[src/rtl/psram_port_arb_if.sv]
// Bundle of the arbiter's bus signals: two requester ports, the PSRAM sequencer
// side, and status/error lines. "slave" is the arbiter's view, "master" the
// environment's view (requesters plus sequencer).
interface psram_port_arb_if;
  logic        req0_valid;
  logic        req0_write;
  logic [23:0] req0_addr;
  logic [31:0] req0_wdata;
  logic        req0_ready;
  logic [31:0] req0_rdata;

  logic        req1_valid;
  logic        req1_write;
  logic [23:0] req1_addr;
  logic [31:0] req1_wdata;
  logic        req1_ready;
  logic [31:0] req1_rdata;

  logic        mem_valid;
  logic        mem_write;
  logic [23:0] mem_addr;
  logic [31:0] mem_wdata;
  logic        mem_ready;
  logic [31:0] mem_rdata;

  logic        busy;
  logic        owner;
  logic        err_timeout;
  logic        err_clear;

  modport slave (
    input  req0_valid, req0_write, req0_addr, req0_wdata,
    output req0_ready, req0_rdata,
    input  req1_valid, req1_write, req1_addr, req1_wdata,
    output req1_ready, req1_rdata,
    output mem_valid, mem_write, mem_addr, mem_wdata,
    input  mem_ready, mem_rdata,
    output busy, owner, err_timeout,
    input  err_clear
  );

  modport master (
    output req0_valid, req0_write, req0_addr, req0_wdata,
    input  req0_ready, req0_rdata,
    output req1_valid, req1_write, req1_addr, req1_wdata,
    input  req1_ready, req1_rdata,
    input  mem_valid, mem_write, mem_addr, mem_wdata,
    output mem_ready, mem_rdata,
    input  busy, owner, err_timeout,
    output err_clear
  );
endinterface

[src/rtl/psram_port_arb.sv]
// Two-port PSRAM arbiter: port 0 (SPI flash emulation) has priority, port 1
// (CPU iomem) is guaranteed a grant after STARVE_LIMIT consecutive port-0 grants.
// One transaction in flight at a time: IDLE -> WAIT -> RESP -> IDLE.
// Optional watchdog enabled by defining PSRAM_ARB_TIMEOUT_EN; without it a WAIT
// lasts until the sequencer answers and err_timeout stays 0.
module psram_port_arb #(
  parameter int STARVE_LIMIT   = 4,
  parameter int TIMEOUT_CYCLES = 255
) (
  input  logic            clk,
  input  logic            resetn,
  psram_port_arb_if.slave bus
);

  typedef enum logic [1:0] {S_IDLE, S_WAIT, S_RESP} state_t;

  localparam int SW = $clog2(STARVE_LIMIT + 1);

  state_t        r_state;
  logic [SW-1:0] r_starve_cnt;
  logic          r_owner;
  logic          r_write;
  logic [23:0]   r_addr;
  logic [31:0]   r_wdata;
  logic          r_mem_valid;
  logic          r_busy;
  logic          r_ready0;
  logic          r_ready1;
  logic [31:0]   r_rdata0;
  logic [31:0]   r_rdata1;
  logic          r_err;

  logic          w_starved;
  logic          w_pick1;
  logic          w_timeout;

  // Port 1 wins only if port 0 is idle or port 1 has waited out the limit.
  assign w_starved = (r_starve_cnt == SW'(STARVE_LIMIT));
  assign w_pick1   = bus.req1_valid && (!bus.req0_valid || w_starved);

`ifdef PSRAM_ARB_TIMEOUT_EN
  localparam int TW = $clog2(TIMEOUT_CYCLES + 1);
  logic [TW-1:0] r_wait_cnt;
  // Fires in the WAIT cycle that completes TIMEOUT_CYCLES without mem_ready.
  assign w_timeout = (r_state == S_WAIT) && !bus.mem_ready &&
                     (r_wait_cnt == TW'(TIMEOUT_CYCLES - 1));
`else
  logic w_unused_timeout;
  assign w_timeout        = 1'b0;
  assign w_unused_timeout = bus.err_clear | (TIMEOUT_CYCLES == 0);
`endif

  // Arbitration FSM with all bus outputs registered.
  always_ff @(posedge clk or negedge resetn) begin
    if (!resetn) begin
      r_state      <= S_IDLE;
      r_starve_cnt <= '0;
      r_owner      <= 1'b0;
      r_write      <= 1'b0;
      r_addr       <= '0;
      r_wdata      <= '0;
      r_mem_valid  <= 1'b0;
      r_busy       <= 1'b0;
      r_ready0     <= 1'b0;
      r_ready1     <= 1'b0;
      r_rdata0     <= '0;
      r_rdata1     <= '0;
      r_err        <= 1'b0;
`ifdef PSRAM_ARB_TIMEOUT_EN
      r_wait_cnt   <= '0;
`endif
    end else begin
      r_ready0 <= 1'b0;
      r_ready1 <= 1'b0;
      // Clear first so a timeout in the same cycle (assigned later) wins.
      if (bus.err_clear) r_err <= 1'b0;
      case (r_state)
        S_IDLE: begin
          if (bus.req0_valid || bus.req1_valid) begin
            r_owner     <= w_pick1;
            r_write     <= w_pick1 ? bus.req1_write : bus.req0_write;
            r_addr      <= w_pick1 ? bus.req1_addr  : bus.req0_addr;
            r_wdata     <= w_pick1 ? bus.req1_wdata : bus.req0_wdata;
            r_mem_valid <= 1'b1;
            r_busy      <= 1'b1;
            r_state     <= S_WAIT;
`ifdef PSRAM_ARB_TIMEOUT_EN
            r_wait_cnt  <= '0;
`endif
            // Starvation count tracks port-0 wins while port 1 is waiting.
            if (w_pick1 || !bus.req1_valid) r_starve_cnt <= '0;
            else if (!w_starved)            r_starve_cnt <= r_starve_cnt + SW'(1);
          end
        end
        S_WAIT: begin
          if (bus.mem_ready) begin
            r_mem_valid <= 1'b0;
            r_state     <= S_RESP;
            if (r_owner) r_ready1 <= 1'b1;
            else         r_ready0 <= 1'b1;
            if (!r_write) begin
              if (r_owner) r_rdata1 <= bus.mem_rdata;
              else         r_rdata0 <= bus.mem_rdata;
            end
          end else if (w_timeout) begin
            r_mem_valid <= 1'b0;
            r_state     <= S_RESP;
            r_err       <= 1'b1;
            if (r_owner) begin
              r_ready1 <= 1'b1;
              r_rdata1 <= 32'hFFFF_FFFF;
            end else begin
              r_ready0 <= 1'b1;
              r_rdata0 <= 32'hFFFF_FFFF;
            end
          end
`ifdef PSRAM_ARB_TIMEOUT_EN
          else begin
            r_wait_cnt <= r_wait_cnt + TW'(1);
          end
`endif
        end
        S_RESP: begin
          r_busy  <= 1'b0;
          r_state <= S_IDLE;
        end
        default: r_state <= S_IDLE;
      endcase
    end
  end

  assign bus.mem_valid   = r_mem_valid;
  assign bus.mem_write   = r_write;
  assign bus.mem_addr    = r_addr;
  assign bus.mem_wdata   = r_wdata;
  assign bus.req0_ready  = r_ready0;
  assign bus.req1_ready  = r_ready1;
  assign bus.req0_rdata  = r_rdata0;
  assign bus.req1_rdata  = r_rdata1;
  assign bus.busy        = r_busy;
  assign bus.owner       = r_owner;
  assign bus.err_timeout = r_err;

endmodule

[src/flat_wrapper.sv]
// flat-port wrapper written by rule: the top's interface ports become plain ports
module psram_port_arb_flat 
#(
  parameter int STARVE_LIMIT   = 4,
  parameter int TIMEOUT_CYCLES = 255
)
  (clk, resetn, bus_req0_valid, bus_req0_write, bus_req0_addr, bus_req0_wdata, bus_req0_ready, bus_req0_rdata, bus_req1_valid, bus_req1_write, bus_req1_addr, bus_req1_wdata, bus_req1_ready, bus_req1_rdata, bus_mem_valid, bus_mem_write, bus_mem_addr, bus_mem_wdata, bus_mem_ready, bus_mem_rdata, bus_busy, bus_owner, bus_err_timeout, bus_err_clear);
  psram_port_arb_if bus_i ();
  input  logic clk;
  input  logic resetn;
  input wire logic [$bits(bus_i.req0_valid)-1:0] bus_req0_valid;
  input wire logic [$bits(bus_i.req0_write)-1:0] bus_req0_write;
  input wire logic [$bits(bus_i.req0_addr)-1:0] bus_req0_addr;
  input wire logic [$bits(bus_i.req0_wdata)-1:0] bus_req0_wdata;
  output wire logic [$bits(bus_i.req0_ready)-1:0] bus_req0_ready;
  output wire logic [$bits(bus_i.req0_rdata)-1:0] bus_req0_rdata;
  input wire logic [$bits(bus_i.req1_valid)-1:0] bus_req1_valid;
  input wire logic [$bits(bus_i.req1_write)-1:0] bus_req1_write;
  input wire logic [$bits(bus_i.req1_addr)-1:0] bus_req1_addr;
  input wire logic [$bits(bus_i.req1_wdata)-1:0] bus_req1_wdata;
  output wire logic [$bits(bus_i.req1_ready)-1:0] bus_req1_ready;
  output wire logic [$bits(bus_i.req1_rdata)-1:0] bus_req1_rdata;
  output wire logic [$bits(bus_i.mem_valid)-1:0] bus_mem_valid;
  output wire logic [$bits(bus_i.mem_write)-1:0] bus_mem_write;
  output wire logic [$bits(bus_i.mem_addr)-1:0] bus_mem_addr;
  output wire logic [$bits(bus_i.mem_wdata)-1:0] bus_mem_wdata;
  input wire logic [$bits(bus_i.mem_ready)-1:0] bus_mem_ready;
  input wire logic [$bits(bus_i.mem_rdata)-1:0] bus_mem_rdata;
  output wire logic [$bits(bus_i.busy)-1:0] bus_busy;
  output wire logic [$bits(bus_i.owner)-1:0] bus_owner;
  output wire logic [$bits(bus_i.err_timeout)-1:0] bus_err_timeout;
  input wire logic [$bits(bus_i.err_clear)-1:0] bus_err_clear;
  assign bus_i.req0_valid = bus_req0_valid;
  assign bus_i.req0_write = bus_req0_write;
  assign bus_i.req0_addr = bus_req0_addr;
  assign bus_i.req0_wdata = bus_req0_wdata;
  assign bus_req0_ready = bus_i.req0_ready;
  assign bus_req0_rdata = bus_i.req0_rdata;
  assign bus_i.req1_valid = bus_req1_valid;
  assign bus_i.req1_write = bus_req1_write;
  assign bus_i.req1_addr = bus_req1_addr;
  assign bus_i.req1_wdata = bus_req1_wdata;
  assign bus_req1_ready = bus_i.req1_ready;
  assign bus_req1_rdata = bus_i.req1_rdata;
  assign bus_mem_valid = bus_i.mem_valid;
  assign bus_mem_write = bus_i.mem_write;
  assign bus_mem_addr = bus_i.mem_addr;
  assign bus_mem_wdata = bus_i.mem_wdata;
  assign bus_i.mem_ready = bus_mem_ready;
  assign bus_i.mem_rdata = bus_mem_rdata;
  assign bus_busy = bus_i.busy;
  assign bus_owner = bus_i.owner;
  assign bus_err_timeout = bus_i.err_timeout;
  assign bus_i.err_clear = bus_err_clear;
  psram_port_arb #(.STARVE_LIMIT(STARVE_LIMIT), .TIMEOUT_CYCLES(TIMEOUT_CYCLES)) u_core (.clk(clk), .resetn(resetn), .bus(bus_i));
endmodule
[config.mk]
export PLATFORM = ihp-sg13g2
export DESIGN_NAME = psram_port_arb_flat
export DESIGN_NICKNAME = d
export VERILOG_FILES = /design/src/rtl/psram_port_arb_if.sv /design/src/rtl/psram_port_arb.sv /design/src/flat_wrapper.sv
export SDC_FILE = /design/constraint.sdc
export NUM_CORES = 1
export LEC_CHECK = 0
export BUFFER_PORTS_ARGS = -buffer_cell sg13g2_buf_4
export CAP_MARGIN = 20
export CORE_UTILIZATION = 44
export CTS_CLUSTER_SIZE = 7
export DETAILED_ROUTE_END_ITERATION = 10
export GPL_ROUTABILITY_DRIVEN = 0
export PLACE_DENSITY = 0.79
export SLEW_MARGIN = 20
export SYNTH_ARGS = -nofsm -noshare
export SYNTH_HDL_FRONTEND = slang
export SYNTH_SLANG_ARGS = --single-unit
[constraint.sdc]
create_clock -name clk -period 1 [get_ports clk]
set_input_delay 0.25 -clock clk [delete_from_list [all_inputs] [get_ports clk]]
set_output_delay 0.25 -clock clk [all_outputs]
set_load 0.03 [all_outputs]
## Word-level counts from Yosys, hierarchy flattened

Index checks and enable logic that the tools add are counted.

| storage, ports and cells | value |
|---|---|
| register bits | 131 |
| bits in latches | 0 |
| memory bits (writable) | 0 |
| ROM bits | 0 |
| output and inout port bits | 127 |
| logic and storage cells | 61 |
| memories | 0 |

| cells by class | value |
|---|---|
| $add $sub $neg | 1 |
| multipliers | 0 |
| divide/modulo/power cells | 0 |
| order comparisons | 0 |
| equality and inequality tests | 6 |
| shift-type cells | 0 |
| mux-type cells | 24 |
| bitwise gates (word level) | 2 |
| reduce and logical (&&, ||, !) cells | 16 |

Operators by type and width:

| cell | count |
|---|---|
| 32-bit 2-to-1 mux | 7 |
| 24-bit 2-to-1 mux | 1 |
| 1-bit 2-to-1 mux | 9 |
| 4-bit AND reduction | 2 |
| 3-bit 2-to-1 mux | 2 |
| 2-bit AND reduction | 3 |
| 3-bit AND reduction | 2 |
| 2-bit 2-to-1 mux | 2 |
| 2-bit != test (second input constant) | 2 |
| 1-bit one-hot mux with 2 select lines | 2 |
| 2-bit one-hot mux with 2 select lines | 1 |
| 2-bit nonzero test | 2 |
| 3-bit by 1-bit adder with 3-bit output (second input constant) | 1 |
| 3-bit == test (second input constant) | 1 |
| 1-bit logical OR | 3 |
| 2-bit by 1-bit == test with 1-bit output (second input constant) | 1 |
| 2-bit == test (second input constant) | 1 |
| 1-bit zero test | 2 |
| 2-bit zero test | 1 |
| 2-bit by 1-bit != test with 1-bit output (second input constant) | 1 |
| 1-bit inverter | 2 |
| 1-bit logical AND | 1 |

## Logic depth before layout (Yosys ltp)

Gate-level depths: netlist of run 1.

| logic depth | value |
|---|---|
| depth after elaboration | 6 |
| mapped depth | 7 |

## Least setup slack after synthesis of run 1

Ideal clock, no wire load.

| path | value |
|---|---|
| kind | input port to flip-flop |
| from | input bus_mem_ready |
| to | register u_core.r_rdata0[0] (netlist: u_core.bus.req0_rdata[0]) |
| library setup time | 0.122 ns |
| arrival time | 0.936 ns |
| required time | 0.878 ns |
| path slack | -0.058 ns |
| stages | 5 |
| path through | nand3b_1 > buf_4 > nor3_2 > buf_8 > mux2_1 |

| on the way | value |
|---|---|
| longest elaborated chain between the ends | 1 |

Ends and longest elaborated chain:

| element | line | source |
|---|---|---|
| start: declaration | flat_wrapper.sv:27 | `input wire logic [$bits(bus_i.mem_ready)-1:0] bus_mem_ready;` |
| 4-bit AND reduction (no source line) | - |  |
| end signal: assignment | psram_port_arb.sv:103 | `else r_rdata0 <= bus.mem_rdata;` |
| end: declaration | psram_port_arb.sv:29 | `logic [31:0] r_rdata0;` |

Every way passes these cells.
A chain may end at the register's enable or synchronous reset.

## Worst setup path in the final report of run 1

| path | value |
|---|---|
| from | register u_core.r_starve_cnt[2] |
| to | register u_core.r_wdata[9] (netlist: u_core.bus.mem_wdata[9]) |

| on the way | value |
|---|---|
| longest elaborated chain between the ends | 4 |

Ends and longest elaborated chain:

| element | line | source |
|---|---|---|
| start: declaration | psram_port_arb.sv:20 | `logic [SW-1:0] r_starve_cnt;` |
| start signal: assignment | psram_port_arb.sv:92 | `else if (!w_starved) r_starve_cnt <= r_starve_cnt + SW'(1);` |
| 3-bit == test | psram_port_arb.sv:38 | `assign w_starved = (r_starve_cnt == SW'(STARVE_LIMIT));` |
| 1-bit logical OR | psram_port_arb.sv:39 | `assign w_pick1 = bus.req1_valid && (!bus.req0_valid \|\| w_starved);` |
| 1-bit logical AND | psram_port_arb.sv:39 |  |
| 32-bit 2-to-1 mux | psram_port_arb.sv:83 | `r_wdata <= w_pick1 ? bus.req1_wdata : bus.req0_wdata;` |
| end signal: assignment | psram_port_arb.sv:83 |  |
| end: declaration | psram_port_arb.sv:24 | `logic [31:0] r_wdata;` |

Every way passes these cells.

==> results of run 1 <==
what timing repair did:
item | in CTS | in global routing
pin swaps | 9 | 52
setup buffers | 12 | 15
gates cloned | 0 | 0
resized for setup | 46 | 98
setup endpoints to repair | 64 | 124
worst min-delay path: stages:
cell	delay [ps]
sg13g2_buf_4	60
sg13g2_nand2_2	30
sg13g2_a22oi_1	40
power groups by stage:
stage	logic [mW]	clock network, mW	registers, mW
after detailed placement	9.17	0	11.6
after global placement	8.93	0	11.5
after global routing	11.1	6.96	11.8
after CTS	9.81	6.68	11.6
after floorplan	2.30	0	13.5
final	10.5	6.66	11.6
cells by family after synthesis:
family,Yosys count
AOI/OAI and AO/OA,124
DFF,131
other,1
and+or+nand+nor,82
buffers and inverters,95
muxes,64
layout by cell type (no fill, tap or decap):
| cell | instances |
|---|---|
| sg13g2_nor2b_2 | 1 |
| sg13g2_buf_16 | 36 |
| sg13g2_and2_1 | 1 |
| sg13g2_inv_1 | 64 |
| sg13g2_nand2_1 | 32 |
| sg13g2_o21ai_1 | 2 |
| sg13g2_or2_1 | 1 |
| sg13g2_dfrbpq_2 | 4 |
| sg13g2_buf_4 | 280 |
| sg13g2_nor3_1 | 1 |
| sg13g2_buf_2 | 19 |
| sg13g2_nand2_2 | 29 |
| sg13g2_dfrbpq_1 | 127 |
| sg13g2_tielo | 1 |
| sg13g2_a21o_1 | 2 |
| sg13g2_nor3_2 | 2 |
| sg13g2_mux2_2 | 4 |
| sg13g2_nor2_2 | 1 |
| sg13g2_a21oi_2 | 35 |
| sg13g2_nand2b_1 | 1 |
| sg13g2_a22oi_1 | 58 |
| sg13g2_mux2_1 | 60 |
| sg13g2_a221oi_1 | 1 |
| sg13g2_buf_8 | 69 |
| sg13g2_nand3b_1 | 1 |
| sg13g2_a21o_2 | 1 |
| sg13g2_a21oi_1 | 25 |
| sg13g2_nor2b_1 | 5 |
| sg13g2_nor4_2 | 1 |
| sg13g2_nor2_1 | 6 |
| sg13g2_buf_1 | 44 |
through the flow:
| stage | hold WS, ps | utilization (%) | std cells | instance area [sq um] |
|---|---|---|---|---|
| after floorplan | 275.1 | - | 497 | 10250 |
| after detailed placement | 291.9 | 65.95 | 841 | 15170 |
| after global routing | 16.39 | 78.10 | 914 | 17970 |
| final | 46.57 | 78.10 | 914 | 17970 |
| after CTS | 30.64 | 74.51 | 905 | 17140 |
| after global placement | 288.4 | 65.91 | 840 | 15160 |
registers in the layout, indices dropped and copies added (netlist names):
register	count
u_core.bus.mem_wdata	32
u_core.bus.req0_rdata	32
u_core.bus.req1_rdata	32
u_core.bus.mem_addr	24
u_core.r_starve_cnt	3
u_core.r_state	2
u_core.bus.busy	1
u_core.bus.mem_valid	1
u_core.bus.mem_write	1
u_core.bus.owner	1
u_core.bus.req0_ready	1
u_core.bus.req1_ready	1
layout make-up:
cell class                      instances  area (sq um)
Clock inverter                          3         16.33
Fill cell                             803          5039
Inverter                               61         332.0
Timing Repair Buffer                  399          6312
Sequential cell                       131          6425
Clock buffer                           49          1504
Tie cell                                1         7.258
Multi-Input combinational cell        270          3371
layer usage:
layer	vias up	global-route usage, %	routed length (um)
Metal1	2644	-	-
Metal2	2508	27.36	16460
Metal3	125	17.42	13470
Metal4	4	0.1009	627
Metal5	-	0	27
worst paths after layout:
| kind | depth (start not counted) | slack (ps) | endpoint |
|---|---|---|---|
| max in group asynchronous | 3 | 490 | u_core.bus.mem_wdata[22] |
| min in group asynchronous | 1 | 130 | u_core.bus.mem_addr[0] |
| worst min-delay path | 3 | 50 | u_core.bus.mem_wdata[7] |
| worst min register to register | 1 | 280 | u_core.bus.req0_ready |
| worst max register to register | 7 | -60 | u_core.bus.mem_wdata[9] |
| worst max-delay path | 7 | -60 | u_core.bus.mem_wdata[9] |
==> results.md, run 1 <==
Routing:
- The number of nets with antenna violations after detailed routing is 0.
- The number of detailed-route iterations in the first pass is 4.
- The routed wire length per instance is 33.46 um.
- The via count is around 5,300.
- For this block, the initial DRC count from the detailed router was 303.
- The count of unresolved DRC violations after routing is 0.
- The total wire length after detailed routing is between 30,000 and 40,000 um.
- Dividing the detail-routed via count by the number of cells gives 5.778.

CTS:
- Buffers inserted to repair hold after CTS numbered 0.
- In this run, CTS created clock tree buffers numbering 49.
- The clock transition at the registers of the reported paths is 30 ps.
- In this run the clock root is driven by a sg13g2_buf_8.
- The number of buffers on the longest clock path is 3.
- The total clock sinks is 131.
- The CTS tree is built.
- The clock network latency to the later pin of the worst-skew pair is 370 ps.
- The number of levels the H-tree was split into is 5.

Global route:
- Entering global routing, the biggest net connects 17 pins.
- The number of global-route vias before repair is 5,575.
- The residual overflow from global routing is 0.
- The number of antenna violations at the first check in global routing came to 0.
- Global routing used 10.94% of the available tracks.
- The first global-routing pass estimated roughly 43,000 um of wire.

Timing:
- The final critical-path required period is around 1100 ps.
- Measured against its own limit, the worst slew margin works out to 91.10%.
- Setup violations remaining at the end of the flow were counted as 30.
- Of the available clock period, the critical path in the final layout requires 106.1%.
- Setup slack on the critical path of the routed design comes to -60.64 ps.
- The number of hold-slack violations in the final timing report is 0.
- The max-fanout violation count was 1.
- The maximum clock rate is 0.9428 GHz.
- Clock skew on the completed layout was measured at between 6 and 7 ps.
- The sum of negative setup slack is -493.1 ps.
- Setup repair after global routing could not meet its margin everywhere.
- The max-slew violation total from the final report was 0.
- The measured slew at the worst slew-check pin is about 220 ps.

Die:
- The placeable core area is 0.02301 sq mm.
- The number of tap cells added at floorplan is 0.
- For this configuration, the core starts out at a cell density of ~45%.
- The site row count is 40.
- The number of top-level pins is 279.
- In this run the horizontal extent of the chip is around 190 um.
- The area of the die is 0.03519 sq mm.
- Measured along the y axis, the die boundary spans ~190 um.

Pwr:
- The internal cell power is 20.71 mW.
- The leakage power is approximately 550 nW.
- The switching power is between 8 and 9 mW.
- The worst vdd rail ir drop is 17.28 mV.
- Dividing total power by cell area gives a power density of between 1500 and 2000 mW/mm^2.
- Per report_power, the sequential group accounts for between 40% and 50% of the total.
- The clock network is responsible for 23.1% of the overall power.
- Of the total power, the share spent switching nets is 28.12%.
- Overall power consumption after layout is estimated at 28.81 mW.
- The fraction of power consumed by combinational cells is 36.6%.

Setup path:
- The cell family contributing the most delay on the critical path is buffers and inverters.
- The critical path goes through nor2b_2 -> buf_2 -> a21oi_2 -> buf_8 -> buf_16 -> nand2_2 -> a22oi_1.
- For the worst setup path, the data required time is 1220 ps.
- The critical path is of the reg2reg type.
- The worst flop-to-flop path startpoint is u_core.r_starve_cnt[2].
- The slowest stage of the critical path belongs to the cell sg13g2_dfrbpq_2.
- The biggest cell delay along the critical path is 180 ps.
- The largest driver fanout on the critical path is 7.
- The arrival time of data at the critical path endpoint is 1280 ps.
- The capturing element type of the critical path is a register.
- STA classifies the critical path startpoint as a register.
- The source of the critical timing path is u_core.r_starve_cnt[2].
- The number of buffers and inverters on the critical path is 3.

Synthesis:
- The share of synthesized area in the top cell type comes to 62.65%.
- The main combinational cell family by area after synthesis is compound AO/OA/AOI/OAI gates.
- Of the total synthesized cell area, the portion taken by XOR and XNOR cells is 0%.
- The cell taking the most area after synthesis is sg13g2_dfrbpq_1.
- The number of nets handed over by synthesis was roughly 650.
- Synthesis handed over a netlist of 497 instances.
- For this run, the leading register cell type out of synthesis is sg13g2_dfrbpq_1.
- The count of warnings emitted by yosys is 1.
- The post-synthesis cell type count is 25.
- The fraction of the yosys area taken by sequential cells is a little over three fifths.
- The compound-gate portion of the synthesized area is between 10% and 20%.
- After synthesis, the share of cell area in mux cells is 11.41%.
- Counting instances in the post-synthesis netlist gives the leading cell types as sg13g2_dfrbpq_1, sg13g2_inv_1, sg13g2_nand2_1.
- After synthesis, the mean cell area works out to 20.62 sq um.
- The share of synthesized cell area in and, or, nand and nor gates is approximately 6.3%.
- In the post-synthesis netlist, the biggest area contributors are sg13g2_dfrbpq_1, sg13g2_mux2_1, sg13g2_a22oi_1, sg13g2_a21oi_1, sg13g2_nand2_1.
- In this run the cell area of the synthesized design comes to roughly 0.010 sq mm.
- sg13g2_dfrbpq_1 is the most common cell in the netlist.
- The register bit count reported by yosys is 131.

Layout:
- The final net count is 1,065.
- The area growth from synthesis to layout is 75.37%.
- The number of antenna repair diodes is 0.
- Cells with a size suffix above 1 make up 52.74% of the layout.

Place:
- The HPWL after detailed placement is 22,210 um.
- The post-place setup slack is -210.6 ps.
- The port buffer count is ~280.

Outcome:
- The run finished, with violations left.
- The final reports fail on fanout limit, setup timing.

Job:
- The count of maximum capacitance violations is 0.

Worst hold path:
- The start point of the worst min-delay path is bus_req0_wdata[7].
- The worst hold path belongs to the class in2reg.
Power figures use the tool's default switching activity.
==> run 2, diff against run 1 <==
==> constraint.sdc (replaced) <==
create_clock -name clk -period 1 [get_ports clk]
set_input_delay 0.15 -clock clk [delete_from_list [all_inputs] [get_ports clk]]
set_output_delay 0.15 -clock clk [all_outputs]
set_load 0.03 [all_outputs]
==> run 2 against run 1 <==
Effect of this change:
- the run still ends with fanout limit, setup timing unresolved
- routed wire length increased by 37%
- register-to-register slack lost 50 ps
- critical path type unchanged
- non-clock buffer count increased by 147
- critical path depth fell by 1
- die area unchanged
==> results.md, run 2 (synthesis results as in run 1) <==
Outcome:
- The run finished, with violations left.
- The final reports fail on fanout limit, setup timing.

Timing:
- The number of hold-slack violations in the final timing report is 0.
- Clock skew on the completed layout was measured at between 10 and 15 ps.
- Derived from the worst setup path, the maximum achievable clock frequency is 0.9009 GHz.
- The number of setup violations in the final report is 62.
- The worst relative slew slack is 89.22%.
- Subtracting the final worst setup slack from the clock period gives between 1000 and 1500 ps.
- For the pin with the worst max-slew slack, the measured transition is 270.3 ps.
- In the finished design, the share of the clock period the worst path needs comes to 111.0%.
- The max-fanout violation count is 1.
- The max-slew violation total from the final report was 0.
- The worst-case setup margin in the final layout is -110.0 ps.
- Setup repair after global routing could not meet its margin everywhere.

Routing:
- The routed wire length per instance is between 30 and 40 um.
- Using the TritonRoute via totals, the vias-per-cell ratio works out to ~6.3.
- The number of nets with antenna violations after detailed routing is 0.
- Before antenna repair, the detailed router went through 5 iterations.
- After the first detailed-routing iteration, the DRC count stood at 756.
- The via count is about 6,700.
- After detailed routing, the number of remaining DRC violations is 0.
- For this block, the routed nets add up to between 40,000 and 50,000 um of wire.

Pwr:
- Dividing total power by cell area gives a power density of about 1500 mW/mm^2.
- The post-route total power is 29.56 mW.
- In this run the static leakage power is just under 500 nW.
- The worst-case IR drop observed on VDD is 12.41 mV.

Setup path:
- In this run the critical register-to-register path is launched from u_core.r_starve_cnt[2].
- The source of the critical timing path is u_core.r_starve_cnt[2].
- The critical path class is reg2reg.
- Traced cell by cell, the critical path runs through nor2b_2 -> a21o_2 -> buf_8 -> buf_2 -> a21oi_1 -> a22oi_1.
- The worst endpoint required time is 1200 ps.
- The largest driver fanout on the critical path is 6.
- The capturing point of the worst reg2reg path is u_core.bus.mem_wdata[14].
- The number of buffers and inverters on the critical path is 2.
- STA puts the critical path data arrival time at 1310 ps.
- In this design, the largest share of critical-path delay is due to compound AO/OA/AOI/OAI gates.
- Counting cells, the worst reg-to-reg path comes to 6.
- The cell with the biggest individual delay on the critical path is sg13g2_dfrbpq_1.
- The worst setup path is captured at a register.
- The biggest cell delay along the critical path is 180 ps.
- The capturing instance or port of the critical path is u_core.bus.mem_wdata[14].
- In this run the number of cells on the critical path is 6.
- The setup check on the worst reg-to-reg path leaves a slack of -110 ps.
- The launching element type of the critical path is a register.

Global route:
- The wire length of the first global-routing pass is 53,890 um.
- Summed over all layers, the global routing overflow is 0.
- The number of antenna violations at the first check in global routing was 0.
- The number of global-route vias before repair is 6,588.
- The maximum number of pins on one net before global-route repair is 17.
- Global routing used between 10% and 20% of the available tracks across all layers.

Layout:
- For this run, the number of standard cells in the final layout without fillers is 1,062.
- The leading cell type in the layout, fill and taps excluded is sg13g2_buf_4.
- The number of antenna diodes in the final layout is 0.
- From synthesis to final layout, the design area changed by 96.14%.
- In the layout the commonest cells are sg13g2_buf_4, sg13g2_dlygate4sd3_1, sg13g2_dfrbpq_1.
- The filler cells instantiated in the layout total 543.
- The final net count is 1,212.
- The post-route netlist has 43.41% of its cells at a drive strength greater than 1.

CTS:
- The CTS tree is built.
- For this design, the sink count on the clock tree is 131.
- The number of clock buffers inserted by TritonCTS is 49.
- The number of buffers on the longest clock path is 3.
- In this run the number of H-tree levels came out at 5.
- The clock transition at the registers of the reported paths is 30 ps.
- The clock network latency to the later pin of the worst-skew pair is between 300 and 400 ps.
- The clock root buffer is sg13g2_buf_8.

Die:
- In this run the count of I/O pins placed on the die edge is roughly 280.
- The flow inserted 0 tap cells.
- The floorplan step set the die width to 187.6 um.
- The die is approximately 190 um tall.
- The area of the die is 0.03519 sq mm.
- The core region is around 0.023 sq mm.
- The site row count is 40.
- For this configuration, the core starts out at a cell density of 44.53%.

Place:
- Buffers placed on the I/O ports in this run total 276.
- Detailed placement finished with a half-perimeter wire length of approximately 22,000 um.
- The number of placed instances, taps included is 841.

Job:
- The count of maximum capacitance violations is 0.

Worst hold path:
- The class of the tightest hold or removal check is in2reg.
run 2: cell type report:
cell class	count	area, sq um	share of cell area, %
clock buffers	50	1511	7.521
multi-input cells	270	3313	16.49
repair buffers	546	8495	42.27
tie cells	1	7.258	0.03611
inverters	61	332.0	1.652
flip-flops and latches	131	6421	31.95
clock inverters	3	16.33	0.08126
run 2: layer usage:
| metal | global-route usage (%) | up-vias | wire length (um) |
|---|---|---|---|
| Metal1 | - | 2944 | - |
| Metal2 | 34.67 | 3252 | 20690 |
| Metal3 | 20.13 | 510 | 16750 |
| Metal4 | 1.614 | 12 | 4309 |
| Metal5 | 0 | - | 89 |
run 2: stage by stage:
step	hold WS [ps]	setup TNS (ps)	setup slack [ps]	utilization (%)	instance area, sq um
6_report	20.71	-1200	-110.0	87.35	20100
5_1_grt	-9.458	-6058	-191.9	87.35	20100
2_1_floorplan	247.0	-1304	-32.41	-	10250
4_1_cts	0.9713	-95.58	-19.79	82.75	19040
3_3_place_gp	270.0	-966.0	-31.31	65.35	15030
3_5_place_dp	278.9	-3592	-125.6	65.47	15060
run 2: worst min path at each step:
stage                                  from                 endpoint  slack, ps  cells after the start
after global placement    u_core.r_state[1]          u_core.bus.busy        270                      1
after floorplan                      resetn          u_core.bus.busy        250                      0
final                     bus_req1_addr[18]  u_core.bus.mem_addr[18]         20                      3
after global routing      bus_req1_addr[17]  u_core.bus.mem_addr[17]         -9                      3
after CTS                 bus_req1_wdata[1]  u_core.bus.mem_wdata[1]          1                      3
after detailed placement  u_core.r_state[1]          u_core.bus.busy        280                      1
run 2: worst reg2reg max path, delay by kind of cell (launching register included):
family	cells	stage delay, ps
flops	1	180
buf+inv	2	200
simple gates	1	140
compound gates	3	430
run 2: report_power, final:
part / switching [mW] / internal (mW)
sequential: 1.23 / 10.6
combinational: 5.61 / 5.30
clock: 2.10 / 4.76
run 2: what timing repair did:
item                                   in CTS  in global routing
resized for setup                          24                100
hold buffers                              137                  1
endpoints found under the hold margin     120                  1
pin swaps                                   4                 60
setup buffers                               9                 23
cloned                                      0                  0
setup endpoints to repair                  90                120
==> run 3, diff against run 2 <==
--- a/config.mk
+++ b/config.mk
@@ -11,7 +11,7 @@
 export CTS_CLUSTER_SIZE = 7
 export DETAILED_ROUTE_END_ITERATION = 10
 export GPL_ROUTABILITY_DRIVEN = 0
-export PLACE_DENSITY = 0.79
+export PLACE_DENSITY = 0.81
 export SLEW_MARGIN = 20
 export SYNTH_ARGS = -nofsm -noshare
 export SYNTH_HDL_FRONTEND = slang
==> run 3 against run 2 <==
Effect of this change:
- sequential cell count unchanged
- clock skew is 7.4 ps higher
- register-to-register slack better by 60 ps
- the flow still finishes with violations (fanout limit, setup timing)
- count of clock-buffer cells in the layout is 1 lower
==> results.md, run 3 (synthesis results as in run 1) <==
Global route:
- The wire length of the first global-routing pass is about 54,000 um.
- The number of global-route vias before repair is 6,434.
- The number of antenna violations at the first check in global routing is 0.
- Entering global routing, the biggest net connects 17 pins.
- The global-route usage over all layers is 13.70%.
- After global routing the overflow that remains totals 0.

Routing:
- Detailed routing placed a total of 2131 um of wire on Metal4.
- The routed wire length per instance is 36.65 um.
- For this run, design rule violations remaining after detail routing come to 0.
- The number of nets with antenna violations after detailed routing is 0.
- For this run, the detailed router's first-pass iteration total came to 5.
- Summing over every cut layer, the via total after detailed routing is 6,359.
- For this block, wires on Metal2 add up to 20,450 um.
- After detailed routing, the number of vias per cell comes to 6.091.
- For this block, the routed nets add up to 38,260 um of wire.
- In the detailed route, the total length drawn on Metal3 is 15,610 um.
- The count of routing violations after the opening detailed-route iteration is about 560.

Setup path:
- The arrival time of data at the critical path endpoint is 1280 ps.
- The cell with the biggest individual delay on the critical path is sg13g2_dfrbpq_2.
- By startpoint and endpoint, the worst setup path is classified as reg2reg.
- The number of buffers and inverters on the critical path is 5.
- STA puts the critical path data required time at 1230 ps.
- The biggest cell delay along the critical path is about 180 ps.
- The register-to-register path setup slack is -50 ps.
- The capturing element type of the critical path is a register.
- Along the worst path, the maximum fanout reaches 7.
- The critical path's most frequent cell is sg13g2_buf_8.
- Grouping stages by cell kind, the critical path spends the most delay in buffers and inverters.
- The critical path goes through buf_2 -> nor2_2 -> nand2b_1 -> buf_8 -> buf_8 -> buf_8 -> buf_8 -> a21oi_2 -> a22oi_1.
- The worst setup path is launched from a register.

Layout:
- In the layout the commonest cells are sg13g2_buf_4, sg13g2_dlygate4sd3_1, sg13g2_dfrbpq_1.
- The layout has 622 filler cells.
- The utilization after layout is 85.50%.
- The signed area change from the synthesized netlist to the final layout is 91.98%.
- The final net count is approximately 1,200.
- Leaving out fill and tap cells, the most frequent cell in the layout is sg13g2_buf_4.
- The post-route standard cell area excluding fillers is 0.01967 sq mm.
- Cells with a size suffix above 1 make up 43.49% of the layout.
- The number of antenna repair diodes is 0.

Timing:
- Between clock sinks in the finished design, the worst skew comes to 18.26 ps.
- The final critical-path required period is 1054 ps.
- Summed over all failing endpoints, the final setup total negative slack is -894.4 ps.
- Across all setup checks in the final design, the least slack found is -53.55 ps.
- The number of hold-slack violations in the final timing report is 0.
- The max-slew violation total from the final report is 0.
- The number of setup violations in the final report is 60.
- At the pin with the least slew margin, the transition time is approximately 260 ps.
- The worst relative slew slack is roughly nine tenths.
- The max-fanout violation count was 1.
- Setup repair after global routing could not meet its margin everywhere.
- For this run, the top clock speed supported by timing is 0.9492 GHz.
- Dividing the final minimum period by the clock period gives 105.4%.

Outcome:
- The run finished, with violations left.
- The checks that failed: fanout limit, setup timing.

CTS:
- The total clock sinks is 131.
- TritonCTS built the clock tree.
- The H-tree was split into 5 levels.
- The number of clock buffers inserted by TritonCTS is 49.
- The clock passes through at most 3 buffers.
- The clock reaches the later pin of the worst-skew pair after 370 ps.
- After clock tree synthesis, the clock-pin slew on the worst setup and hold paths is 20 ps.
- In this run the clock root is driven by a sg13g2_buf_8.

Die:
- In this run the standard cell core region covers 0.02301 sq mm.
- The initial core utilization is approximately 45%.
- The site row count is 40.
- The flow inserted 0 tap cells.
- The die covers approximately 0.035 sq mm.
- The horizontal die dimension is 187.6 um.
- The height of the die is 187.6 um.
- The number of top-level pins is between 200 and 300.

Place:
- The total placed instance area is 0.01508 sq mm.
- Detailed placement finished with a half-perimeter wire length of 22,780 um.
- Timing analysis after detailed placement gives a worst setup slack of -122.6 ps.
- The port buffer count is 276.

Job:
- The count of maximum capacitance violations is 0.

Pwr:
- The worst vdd rail ir drop is 16.96 mV.
- In this run the static leakage power is 493.3 nW.
- The power density over cell area is about 1500 mW/mm^2.

Worst hold path:
- The min-delay analysis places its worst path in the category in2reg.
## run 3: changes by cell type in the layout (fill, tap and decap cells not counted), sizes merged
cell,delta
dlygate4sd3,-2
buf,-16
## run 3: routing by layer
layer	vias to the layer above	track usage (%)	part of all wire [%]
Metal5	-	0	0.17
Metal4	6	1.374	5.6
Metal3	311	19.58	41
Metal2	3138	35.92	53
Metal1	2904	-	-
## run 3: worst register-to-register path: cells and delay by family, from the launching register on
kind                   cells  stage delay (ps)
AOI/OAI and AO/OA          2              170
buffers and inverters      5              420
DFF                        1              180
and+or+nand+nor            2              150
## run 3: cell type report
cell class / instances / area, sq um / area share (%)
inverters: 61 / 332.0 / 1.688
tie cells: 1 / 7.258 / 0.03690
clock inverters: 3 / 16.33 / 0.08302
multi-input cells: 270 / 3282 / 16.69
repair buffers: 529 / 8107 / 41.21
clock buffers: 49 / 1504 / 7.647
flip-flops and latches: 131 / 6421 / 32.64
## run 3: repair_timing
action	4_1_cts	5_1_grt
cloned	0	0
hold buffers	134	2
gates resized for setup	14	98
pin swaps	3	35
hold endpoints to repair	121	2
setup buffers	5	8
endpoints found under the setup margin	70	117
## run 3: path summary, 6_finish.rpt
check	startpoint	endpoint	cells after the start
setup / recovery	u_core.r_state[0]	u_core.bus.mem_wdata[10]	9
hold / removal	bus_req1_addr[14]	u_core.bus.mem_addr[14]	3
setup reg to reg	u_core.r_state[0]	u_core.bus.mem_wdata[10]	9
hold reg to reg	u_core.bus.mem_wdata[6]	u_core.bus.mem_wdata[6]	2
max in group asynchronous	resetn	u_core.bus.mem_wdata[7]	4
min in group asynchronous	resetn	u_core.bus.req0_rdata[15]	2
## run 3: power by group
group          switching [mW]  internal [mW]  total (mW)
Clock                    2.08           4.74        6.83
Sequential               1.19           10.6        11.7
Combinational            5.42           5.24        10.7
Total                    8.69           20.5        29.2
## run 3: stage by stage
step	hold slack (ps)	total power, mW	cells
floorplan	247.0	15.84	497
finish	6.470	29.23	1044
global route	6.650	30.13	1044
global placement	287.7	20.38	843
CTS	0.3157	27.98	1036
detailed placement	292.3	20.70	845
